$ cat config.mk
export PLATFORM = asap7
export DESIGN_NAME = mbisr_remap
export DESIGN_NICKNAME = d
export VERILOG_FILES = /design/src/rtl/mbisr_remap.sv
export SDC_FILE = /design/constraint.sdc
export NUM_CORES = 1
export LEC_CHECK = 0
export BUFFER_PORTS_ARGS = -buffer_cell BUFx2_ASAP7_75t_R
export CELL_PAD_IN_SITES_DETAIL_PLACEMENT = 0
export CELL_PAD_IN_SITES_GLOBAL_PLACEMENT = 1
export CORE_ASPECT_RATIO = 1.25
export CORE_MARGIN = 2.5
export CORE_UTILIZATION = 25
export CORNER = BC
export CTS_BUF_LIST = BUFx16f_ASAP7_75t_R
export CTS_CLUSTER_DIAMETER = 50
export CTS_CLUSTER_SIZE = 28
export DETAILED_ROUTE_END_ITERATION = 6
export PLACE_DENSITY = 0.52
export SLEW_MARGIN = 10
export SYNTH_ARGS = -nofsm -noshare
export SYNTH_HDL_FRONTEND = slang
export SYNTH_SLANG_ARGS = --single-unit
$ cat constraint.sdc
# times in ps, capacitances in fF
create_clock -name clk -period 370 [get_ports clk]
set_input_delay 18.5 -clock clk [delete_from_list [all_inputs] [get_ports clk]]
set_output_delay 18.5 -clock clk [all_outputs]
set_load 0.5 [all_outputs]
$ cat src/rtl/mbisr_remap.sv
// ============================================================================
// Module   : mbisr_remap
// Purpose  : MBIST-driven fault table that redirects faulty SRAM words to spares
// Revision : 1.0 - initial release
// ============================================================================
`default_nettype none

module mbisr_remap #(
    parameter int ADDR_W = 4,
    parameter int DATA_W = 8,
    parameter int SPARES = 2
) (
    input  logic              clk,
    input  logic              rst,
    input  logic              clr,
    input  logic              fail_valid,
    input  logic [ADDR_W-1:0] fail_addr,
    input  logic              acc_en,
    input  logic              acc_we,
    input  logic [ADDR_W-1:0] acc_addr,
    input  logic [DATA_W-1:0] acc_wdata,
    output logic [DATA_W-1:0] acc_rdata,
    output logic              mem_en,
    output logic              mem_we,
    output logic [ADDR_W-1:0] mem_addr,
    output logic [DATA_W-1:0] mem_wdata,
    input  logic [DATA_W-1:0] mem_rdata,
    output logic [3:0]        used_count,
    output logic              overflow,
    output logic              repair_ok
);

    localparam int C_IDX_W = (SPARES > 1) ? $clog2(SPARES) : 1;
    localparam logic [3:0] C_SPARES_CNT = 4'(SPARES);

    logic              valid_q [SPARES];
    logic [ADDR_W-1:0] addr_q  [SPARES];
    logic [DATA_W-1:0] spare_q [SPARES];
    logic [3:0]        used_count_q;
    logic              overflow_q;

    // Read-data path: pending flag, source select, captured spare word, hold value
    logic              rd_pend_q;
    logic              sel_spare_q;
    logic [DATA_W-1:0] spare_rd_q;
    logic [DATA_W-1:0] hold_q;

    logic               w_hit;
    logic [C_IDX_W-1:0] w_hit_idx;
    logic               w_dup;
    logic               w_free;
    logic [C_IDX_W-1:0] w_free_idx;
    logic               w_alloc;
    logic               w_rd_req;

    always_comb begin
        w_hit      = 1'b0;
        w_hit_idx  = '0;
        w_dup      = 1'b0;
        w_free     = 1'b0;
        w_free_idx = '0;
        for (int i = 0; i < SPARES; i++) begin
            if (valid_q[i] && (addr_q[i] == acc_addr)) begin
                w_hit     = acc_en;
                w_hit_idx = i[C_IDX_W-1:0];
            end
            if (valid_q[i] && (addr_q[i] == fail_addr)) begin
                w_dup = 1'b1;
            end
        end
        // Descending scan so the lowest free index is the one that sticks
        for (int i = SPARES - 1; i >= 0; i--) begin
            if (!valid_q[i]) begin
                w_free     = 1'b1;
                w_free_idx = i[C_IDX_W-1:0];
            end
        end
    end

    assign w_alloc  = fail_valid && !clr && !w_dup && w_free;
    assign w_rd_req = acc_en && !acc_we;

    assign mem_en    = acc_en && !w_hit;
    assign mem_we    = acc_en && acc_we && !w_hit;
    assign mem_addr  = acc_addr;
    assign mem_wdata = acc_wdata;

    always_ff @(posedge clk or posedge rst) begin
        if (rst) begin
            for (int i = 0; i < SPARES; i++) begin
                valid_q[i] <= 1'b0;
                addr_q[i]  <= '0;
                spare_q[i] <= '0;
            end
            used_count_q <= 4'd0;
            overflow_q   <= 1'b0;
        end else begin
            if (clr) begin
                for (int i = 0; i < SPARES; i++) begin
                    valid_q[i] <= 1'b0;
                end
                used_count_q <= 4'd0;
                overflow_q   <= 1'b0;
            end else if (w_alloc) begin
                valid_q[w_free_idx] <= 1'b1;
                addr_q[w_free_idx]  <= fail_addr;
                if (used_count_q != C_SPARES_CNT) begin
                    used_count_q <= used_count_q + 4'd1;
                end
            end else if (fail_valid && !w_dup) begin
                overflow_q <= 1'b1;
            end
            if (w_hit && acc_we) begin
                spare_q[w_hit_idx] <= acc_wdata;
            end
        end
    end

    always_ff @(posedge clk or posedge rst) begin
        if (rst) begin
            rd_pend_q   <= 1'b0;
            sel_spare_q <= 1'b0;
            spare_rd_q  <= '0;
            hold_q      <= '0;
        end else begin
            rd_pend_q <= w_rd_req;
            if (w_rd_req) begin
                sel_spare_q <= w_hit;
                spare_rd_q  <= spare_q[w_hit_idx];
            end
            if (rd_pend_q) begin
                hold_q <= acc_rdata;
            end
        end
    end

    assign acc_rdata  = rd_pend_q ? (sel_spare_q ? spare_rd_q : mem_rdata) : hold_q;
    assign used_count = used_count_q;
    assign overflow   = overflow_q;
    assign repair_ok  = ~overflow_q;

endmodule

`default_nettype wire

==> results of run 1 <==
-- where the power goes --
| part | switching [W] | internal, W | leakage [nW] |
|---|---|---|---|
| registers | 0.0000423 | 0.000236 | 5.94 |
| logic | 0.0000701 | 0.000118 | 17.7 |
| clock network | 0.0000762 | 0.000125 | 1.68 |
| total | 0.000189 | 0.000479 | 25.4 |
-- layer usage --
layer,wire length (um),part of all wire,track usage,vias up
M2,344,0.40,0.07233,1417
M6,0,0,0,0
M4,106,0.12,0.02272,27
M3,379,0.44,0.06023,116
M7,0,0,0,-
M5,29,0.034,0.009864,0
M1,-,-,-,1017
-- kinds of logic after synthesis --
kind of cell / Yosys count / synth area share
other: 1 / 0.001088
buffers and inverters: 59 / 0.08992
DFF: 49 / 0.4619
xor gates and xnor gates: 21 / 0.08484
and+or+nand+nor: 65 / 0.1555
AOI/OAI and AO/OA: 79 / 0.2067
-- registers in the layout, indices dropped and copies added (netlist names) --
name	flops
spare_q	16
rd_pend_q	1
hold_q	8
overflow	1
used_count	4
valid_q	2
sel_spare_q	1
addr_q	8
spare_rd_q	8
-- worst min-delay path: cells and delay by family --
| kind | cells | cell delay (ps) |
|---|---|---|
| compound gates | 1 | 5 |
| buf+inv | 2 | 23 |
-- worst max-delay path by stage --
| stage | end |
|---|---|
| 2_1_floorplan | used_count[0] |
| 3_3_place_gp | spare_q[3] |
| 3_5_place_dp | spare_q[2] |
| 4_1_cts | mem_we |
| 5_1_grt | mem_we |
| 6_report | mem_we |
-- layout by cell type, fill, tap and decap left out, types with 2 or more instances in the layout --
cell,instances
NOR2x1,3
INVx1,36
AND4x2,2
BUFx16f,5
NAND2x1,38
AND2x2,4
OR5x1,4
INVx2,2
XNOR2x1,3
XOR2x2,4
AOI21x1,18
XNOR2x2,14
DFFASRHQNx1,49
AO21x1,18
BUFx3,2
AND3x1,3
BUFx2,58
OA211x2,17
TIEHIx1,49
OA21x2,26
OR2x2,4
-- metrics by stage --
stage	utilization	cells	hold WS (ps)	instance area [um^2]	setup slack, ps
6_report	0.3177	468	2.090	49.37	101.9
3_5_place_dp	0.3062	460	26.16	47.59	116.5
2_1_floorplan	-	322	12.53	42.31	157.1
3_3_place_gp	0.3062	460	26.42	47.59	118.0
5_1_grt	0.3177	468	0.9745	49.37	90.44
4_1_cts	0.3177	468	1.349	49.37	97.70
-- cell type report --
class                           count  share of cell area
Tie cell                           49             0.04341
Inverter                           36             0.03219
Tap cell                          102             0.06025
Multi-Input combinational cell    165              0.3641
Sequential cell                    49              0.3763
Clock inverter                      2            0.002067
Timing Repair Buffer               60             0.08919
Clock buffer                        5             0.03249
==> key figures, run 1 <==
Outcome
  – Status: complete, no violations

Timing
  – Clock Skew: 2.614 ps
  – Hold Vio Cnt, Final: 0
  – RSZ-0062 raised after global routing: false
  – Slew Limit Fails: 0
  – Worst-Margin Slew: 127.2 ps
  – Tcrit/Tclk final: 0.7246
  – Finish-stage setup viols: 0
  – Fmax: 3730 MHz
  – Fin Setup TNS: 0 ps
  – Max_slew headroom: 0.6026
  – Min cycle time layout: 268.1 ps

Worst setup path
  – R2R Path Start: addr_q[0]
  – Worst path bufs/invs: 1
  – Crit-path max FO: 19
  – Worst EP required: 352 ps
  – Arr. time, crit path: 250 ps
  – CP cell instances: XNOR2x2, OR5x1, AND2x2, AND3x1, BUFx2
  – Setup crit end kind: output pin
  – Delay of the slowest cell on the worst path: 71 ps
  – Cells on worst reg2reg path: 5
  – Crit start category: register
  – Crit-path slowest cell: OR5x1
  – Reg2reg end: spare_q[3]
  – Worst setup path category: reg -> out
  – Worst Setup SP: addr_q[0]
  – Critical Path Stages: 5
  – R2R Setup Slk: 115 ps
  – Top Family by Delay on Critical Path: simple AND/OR/NAND/NOR gates

Clock tree
  – Hold-fix buffers, CTS: 1
  – # Post-CTS Setup Buffers: 0
  – CTS HTree Levels: 2
  – Clock transition at path regs: 10 ps
  – TritonCTS clock tree: built
  – Number of clock sinks: 49
  – CTS root buf: BUFx16f
  – Worst skew pair latency: 33 ps
  – Clock Path Buffers: 2
  – # resized after CTS: 0
  – Num CTS Buffers: 5

Die
  – Core area: 155.4 um^2
  – Rows: 51
  – Starting density of the core: 0.2588
  – Ports: 58
  – DIE AREA: 313.4 um^2
  – Chip height: 19.18 um
  – DIE WIDTH: 16.34 um

Route
  – DRC: 0
  – Starting DRT DRC Count: 50
  – Vias/cell: 5.506
  – TritonRoute pass-1 iters: 3
  – Final ANT Viol Nets: 0
  – WL final: 860 um
  – DR WL/cell: 1.838 um
  – Vias: 2577

Logic synthesis
  – Register area share after synthesis: 0.4619
  – #FFs+latches synth: 49
  – Mapped cell area: 40.21 um^2
  – Yosys top cell area share: 0.4619
  – Mean post-synth cell area: 0.1468 um^2
  – Area contributors post-synth: DFFASRHQNx1, NAND2x1, OA21x2
  – Post-Syn Instances: 274
  – Post-synth cell types: 29
  – Async SR Flop Fraction: 1.000
  – Most instantiated cells after synthesis: DFFASRHQNx1, NAND2x1, INVx1
  – Synthesis Warnings: 1
  – Commonest register cell after synthesis: DFFASRHQNx1
  – Cell taking the most area after synthesis: DFFASRHQNx1
  – Most common cell in the netlist: DFFASRHQNx1

Final layout
  – Final nets: 396
  – # diodes: 0
  – Area Overhead vs Synth: 22.77%
  – Fillcell total: 759
  – Share of cells above drive strength 1: 0.3825
  – Sequential cell area: 18.57 um^2
  – Multi-input gate area: 17.98 um^2

Worst hold path
  – Start point of the worst hold path: clr
  – Hold Path End: valid_q[1]
  – Hold Path Cell Cnt: 3
  – HP Class: in -> reg

Power and ir drop
  – Pwr Total: 0.0006678 W
  – Pwr Density: 13530 nW/um^2
  – Worst VDD drop: 4.485 mV
  – Pleak: 25.36 nW

Placed design
  – Dpl hpwl: 667.3 um
  – Port bufs: 57
  – GPL Wtd Cong: 0.5120

GRT
  – Pin count of the biggest net entering global routing: 50
  – GRT Residual Overflow: 0
  – GRT Total Usage: 0.03353
  – Number of global-route vias before repair: 2458
  – First-pass GRT wire length: 1349 um

Run
  – Max-cap violations: 0
No activity file was read; power rests on OpenSTA's default activity.
==> run 2, diff against run 1 <==
Clock period 370 ps to 270 ps, I/O delays scaled along.
==> run 2 against run 1 <==
Routed wire length rose by 0.23%. Sequential share of layout area decreased by 0.68 points. Die area unchanged. Critical endpoint unchanged. Largest power group unchanged.
==> key figures, run 2 (synthesized netlist as in run 1, its figures left out) <==
Timing
  – RSZ-0062 raised after global routing: false
  – Max_slew headroom: 0.6331 (+0.03056)
  – Clock Skew: 2.294 ps (-0.3202 ps)
  – Slew Limit Fails: 0 (unchanged)
  – Finish-stage setup viols: 0 (unchanged)
  – Fin Setup TNS: 0 ps (unchanged)
  – Hold Vio Cnt, Final: 0 (unchanged)
  – Min cycle time layout: 239.2 ps
  – Fmax: 4180 MHz
  – Tcrit/Tclk final: 0.8861
  – Worst-Margin Slew: 117.4 ps (-9.780 ps)

Placed design
  – Dpl hpwl: 676.1 um (+1.3%)
  – GPL Wtd Cong: 0.5096 (-0.47%)
  – Port bufs: 57 (unchanged)

Final layout
  – Sequential cell area: 18.57 um^2 (unchanged)
  – # diodes: 0 (unchanged)
  – Commonest non-fill, non-tap cell in the layout: BUFx2
  – Largest register FFs: 16 (unchanged)
  – Share of cells above drive strength 1: 0.4021 (+0.01960)
  – Largest Register: spare_q
  – Final nets: 407 (+2.8%)
  – Fillcell total: 790 (+4.1%)
  – Area Overhead vs Synth: 25.02%
  – Multi-input gate area: 17.98 um^2 (unchanged)
  – Most frequent cells in the layout: BUFx2, DFFASRHQNx1, TIEHIx1

Clock tree
  – # resized after CTS: 0 (unchanged)
  – Number of clock sinks: 49 (unchanged)
  – Worst skew pair latency: 33 ps (about the same)
  – Num CTS Buffers: 5 (unchanged)
  – Clock transition at path regs: 10 ps (about the same)
  – TritonCTS clock tree: built
  – CTS HTree Levels: 2 (unchanged)
  – Clock Path Buffers: 2 (unchanged)
  – # Post-CTS Setup Buffers: 0 (unchanged)
  – CTS root buf: BUFx16f

Route
  – DRC: 0 (unchanged)
  – Vias/cell: 5.440 (-1.2%)
  – WL final: 862 um (+0.23%)
  – Final ANT Viol Nets: 0 (unchanged)
  – Starting DRT DRC Count: 57 (+14%)
  – TritonRoute pass-1 iters: 2 (-1)
  – DR WL/cell: 1.796 um (-2.3%)
  – Vias: 2611 (+1.3%)

Die
  – Starting density of the core: 0.2588 (unchanged)
  – Rows: 51 (unchanged)
  – Ports: 58 (unchanged)
  – Core area: 155.4 um^2 (unchanged)
  – DIE WIDTH: 16.34 um (unchanged)
  – DIE AREA: 313.4 um^2 (unchanged)
  – Chip height: 19.18 um (unchanged)

GRT
  – First-pass GRT wire length: 1371 um (+1.6%)
  – GRT Residual Overflow: 0 (unchanged)
  – Number of global-route vias before repair: 2491 (+1.3%)
  – Pin count of the biggest net entering global routing: 50 (unchanged)
  – GRT Total Usage: 0.03382 (+0.0002958)

Worst setup path
  – Critical Path Stages: 6 (+1)
  – R2R Setup Slk: 45 ps (-70 ps)
  – Crit-path slowest cell: DFFASRHQNx1
  – R2R Path Start: addr_q[1]
  – Cells on worst reg2reg path: 5 (unchanged)
  – Top Family by Delay on Critical Path: simple AND/OR/NAND/NOR gates
  – Worst setup path category: reg -> out
  – Worst Setup SP: addr_q[0]
  – Delay of the slowest cell on the worst path: 52 ps (-20 ps)
  – Worst EP required: 257 ps (-95 ps)
  – Arr. time, crit path: 226 ps (-24 ps)
  – Crit start category: register
  – Crit-path max FO: 18 (-1)
  – CP endpoint: mem_we
  – Worst path bufs/invs: 2 (+1)
  – Setup crit end kind: output pin
  – CP cell instances: XNOR2x2, OR5x1, BUFx3, AND2x2, AND3x1, BUFx2
  – Reg2reg end: addr_q[6]

Power and ir drop
  – Worst VDD drop: 7.022 mV (+57%)
  – Pwr Density: 18390 nW/um^2 (+36%)
  – Pwr Total: 0.0009245 W (+38%)
  – Pleak: 26.11 nW (+3.0%)

Outcome
  – Status: complete, no violations

Run
  – Max-cap violations: 0 (unchanged)

Worst hold path
  – HP Class: in -> reg
-- run 2: changes by cell type in the layout (fill, tap and decap cells not counted) --
cell	change
INVx3	+1
BUFx3	+2
BUFx2	+9
-- run 2: power breakdown --
| group | switching (W) | total (W) | internal, W |
|---|---|---|---|
| Sequential | 0.0000576 | 0.000381 | 0.000324 |
| Clock | 0.000109 | 0.000282 | 0.000173 |
| Combinational | 0.0000968 | 0.000262 | 0.000165 |
| Total | 0.000264 | 0.000924 | 0.000661 |
-- run 2: through the flow --
| step | cell area [um^2] | instances | setup slack (ps) | util | hold WS, ps |
|---|---|---|---|---|---|
| after floorplan | 42.31 | 322 | 57.13 | - | 7.529 |
| after global routing | 50.27 | 480 | 21.94 | 0.3235 | 1.135 |
| after CTS | 50.27 | 480 | 29.28 | 0.3235 | 1.317 |
| after global placement | 47.76 | 462 | 47.62 | 0.3073 | 21.67 |
| final | 50.27 | 480 | 30.77 | 0.3235 | 1.696 |
| after detailed placement | 47.76 | 462 | 48.35 | 0.3073 | 21.29 |
-- run 2: final cells by class --
cell class / count / share of cell area
Tap cell: 102 / 0.05916
Multi-Input combinational cell: 165 / 0.3576
Clock buffer: 5 / 0.03190
Sequential cell: 49 / 0.3695
Inverter: 36 / 0.03161
Timing Repair Buffer: 71 / 0.1041
Clock inverter: 3 / 0.003480
Tie cell: 49 / 0.04263
-- run 2: worst min-delay path by stage --
stage	from	end	slack (ps)	cells after the start
global route	fail_addr[0]	addr_q[0]	1	2
finish	fail_addr[0]	addr_q[0]	2	2
floorplan	clr	valid_q[1]	8	1
CTS	fail_addr[0]	addr_q[4]	1	2
detailed placement	clr	valid_q[1]	21	2
global placement	clr	valid_q[1]	22	2
-- run 2: per-layer routing --
metal | up-vias | wire length (um) | track usage
M1 | 1041 | - | -
M2 | 1458 | 366 | 0.07548
M3 | 90 | 381 | 0.06204
M4 | 22 | 91 | 0.01995
M5 | 0 | 22 | 0.008327
M6 | 0 | 0 | 0
M7 | - | 0 | 0
-- run 2: what timing repair did --
| action | CTS | global route |
|---|---|---|
| hold buffers | 10 | 0 |
| hold endpoints to repair | 17 | 0 |
| endpoints found under the setup margin | 0 | 0 |
==> run 3, diff against run 2 <==
Settings changed: GPL_TIMING_DRIVEN set to 0.
==> run 3 against run 2 <==
Register-to-register slack worse by 2 ps. Setup slack worse by 14 ps. Core utilization is 1.4 points higher. Via count rose by 2.1%. Clock power barely moved. Critical path depth up 1. Clock-buffer cell count unchanged. Final cell count is 4.4% higher. Critical path type unchanged.
==> key figures, run 3 (synthesized netlist as in run 1, its figures left out) <==
Outcome
  – Status: complete, no violations

Timing
  – Worst-Margin Slew: 80.75 ps (-36.65 ps)
  – RSZ-0062 raised after global routing: false
  – Hold Vio Cnt, Final: 0 (unchanged)
  – Fin Setup TNS: 0 ps (unchanged)
  – Fmax: 3947 MHz (-5.6%)
  – Slew Limit Fails: 0 (unchanged)
  – Tcrit/Tclk final: 0.9383 (+0.05226)
  – Clock Skew: 2.428 ps (+0.1341 ps)
  – Max_slew headroom: 0.7476 (+0.1145)
  – Hold WS: 0.9543 ps (-0.7419 ps)
  – Finish-stage setup viols: 0 (unchanged)
  – Min cycle time layout: 253.3 ps (+14.11 ps)

Clock tree
  – TritonCTS clock tree: built
  – CTS HTree Levels: 2 (unchanged)
  – Clock Path Buffers: 2 (unchanged)
  – Worst skew pair latency: 33 ps (about the same)
  – Clock transition at path regs: 10 ps (about the same)
  – Num CTS Buffers: 5 (unchanged)
  – Number of clock sinks: 49 (unchanged)
  – # resized after CTS: 0 (unchanged)
  – CTS root buf: BUFx16f

Worst setup path
  – Worst EP required: 257 ps (about the same)
  – Reg2reg end: used_count[0]
  – CP cell instances: XNOR2x2, OR5x1, BUFx6f, BUFx2, AND2x2, AND3x1, BUFx2
  – Worst path bufs/invs: 3 (+1)
  – R2R Path Start: addr_q[1]
  – Setup crit end kind: output pin
  – Worst Setup SP: addr_q[0]
  – Delay of the slowest cell on the worst path: 52 ps (about the same)
  – Worst setup path category: reg -> out
  – Crit start category: register
  – R2R Setup Slk: 43 ps (-2 ps)
  – Arr. time, crit path: 240 ps (+14 ps)
  – Cells on worst reg2reg path: 6 (+1)
  – Most frequent CP cell: BUFx2
  – Crit-path max FO: 10 (-8)
  – Top Family by Delay on Critical Path: simple AND/OR/NAND/NOR gates
  – Crit-path slowest cell: DFFASRHQNx1

Power and ir drop
  – Switching portion of total power: 0.2856 (+0.0004960)
  – Comb pwr share: 0.294 (+0.011)
  – Pwr Density: 17880 nW/um^2 (-2.8%)
  – Worst VDD drop: 6.771 mV (-3.6%)
  – Switching power: 0.0002674 W (+1.5%)
  – Pleak: 28.33 nW (+8.5%)
  – Clock share of power: 0.304 (about the same)
  – Internal power: 0.0006690 W (+1.2%)
  – Reg power frac: 0.402 (-0.010)

Placed design
  – GPL Wtd Cong: 0.5039 (-1.1%)
  – Dpl hpwl: 725.4 um (+7.3%)
  – Port bufs: 57 (unchanged)
  – DP Area: 49.78 um^2 (+4.2%)

GRT
  – GRT Residual Overflow: 0 (unchanged)
  – GRT Total Usage: 0.03547 (+0.001642)
  – Number of global-route vias before repair: 2604 (+4.5%)
  – Pin count of the biggest net entering global routing: 30 (-40%)
  – First-pass GRT wire length: 1412 um (+3.0%)

Die
  – Starting density of the core: 0.2588 (unchanged)
  – DIE WIDTH: 16.34 um (unchanged)
  – Rows: 51 (unchanged)
  – Ports: 58 (unchanged)
  – DIE AREA: 313.4 um^2 (unchanged)
  – Chip height: 19.18 um (unchanged)
  – Core area: 155.4 um^2 (unchanged)

Route
  – Vias: 2666 (+2.1%)
  – TritonRoute pass-1 iters: 2 (unchanged)
  – Vias/cell: 5.321 (-2.2%)
  – Final ANT Viol Nets: 0 (unchanged)
  – WL final: 905 um (+5.0%)
  – DR WL/cell: 1.806 um (+0.59%)
  – DRC: 0 (unchanged)
  – Starting DRT DRC Count: 74 (+30%)

Final layout
  – Share of cells above drive strength 1: 0.4386 (+0.03648)
  – Largest register FFs: 16 (unchanged)
  – Fillcell total: 781 (-1.1%)
  – Final Cell Area: 52.39 um^2 (+4.2%)
  – Largest Register: spare_q
  – Most frequent cells in the layout: BUFx2, DFFASRHQNx1, TIEHIx1
  – Sequential cell area: 18.57 um^2 (unchanged)
  – # diodes: 0 (unchanged)
  – Commonest non-fill, non-tap cell in the layout: BUFx2
  – Final nets: 428 (+5.2%)
  – Area Overhead vs Synth: 30.27%
  – Multi-input gate area: 17.98 um^2 (unchanged)

Run
  – Max-cap violations: 0 (unchanged)

Worst hold path
  – Hold Path End: addr_q[4]
  – HP Class: in -> reg
  – Hold Path Cell Cnt: 2 (unchanged)
  – Start point of the worst hold path: fail_addr[0]
run 3: power by group through the flow:
stage,Combinational (W),Clock (W),Sequential (W)
after floorplan,0.000225,0,0.000377
after global placement,0.000271,0,0.000383
after detailed placement,0.000274,0,0.000382
after CTS,0.000279,0.000289,0.000378
after global routing,0.000291,0.000297,0.000381
final,0.000275,0.000285,0.000376
run 3: timing repair:
action                    CTS  global route
setup buffers               0             0
hold endpoints to repair   37             0
hold buffers               11             0
run 3: worst max path at each step:
| stage | endpoint | cells past startpoint |
|---|---|---|
| floorplan | used_count[0] | 6 |
| global placement | used_count[0] | 6 |
| detailed placement | used_count[0] | 6 |
| CTS | mem_we | 7 |
| global route | mem_we | 7 |
| finish | mem_we | 7 |
run 3: final cells by class:
| cell class | count | area share |
|---|---|---|
| clock inverter | 3 | 0.003896 |
| timing repair buffer | 69 | 0.1008 |
| multi-input combinational | 165 | 0.3432 |
| sequential | 49 | 0.3546 |
| tie | 49 | 0.04091 |
| tap | 102 | 0.05678 |
| clock buffer | 5 | 0.03062 |
| inverter | 36 | 0.03062 |
| buffer | 23 | 0.03869 |
run 3: through the flow:
stage	instances	utilization	setup WS (ps)	total power, W
after CTS	501	0.3371	13.50	0.0009447
final	501	0.3371	16.66	0.0009364
after detailed placement	482	0.3203	45.53	0.0006559
after global routing	501	0.3371	6.597	0.0009688
after global placement	481	0.3181	45.09	0.0006543
after floorplan	322	-	57.13	0.0006021
run 3: layer usage:
layer / part of all wire / wire length (um) / vias up / global-route usage
M4: 0.10 / 91 / 21 / 0.02096
M5: 0.023 / 21 / 0 / 0.007815
M2: 0.40 / 358 / 1471 / 0.07308
M6: 0 / 0 / 0 / 0
M7: 0 / 0 / - / 0
M3: 0.48 / 434 / 92 / 0.07087
M1: - / - / 1082 / -
run 3: worst reg2reg max path, stage delays in order, from the launching register on:
cell and delay [ps]:
DFFASRHQNx1 54, XNOR2x2 29, OR5x1 42, AND5x2 32
BUFx6f 21, NAND2x2 10, AND4x2 25
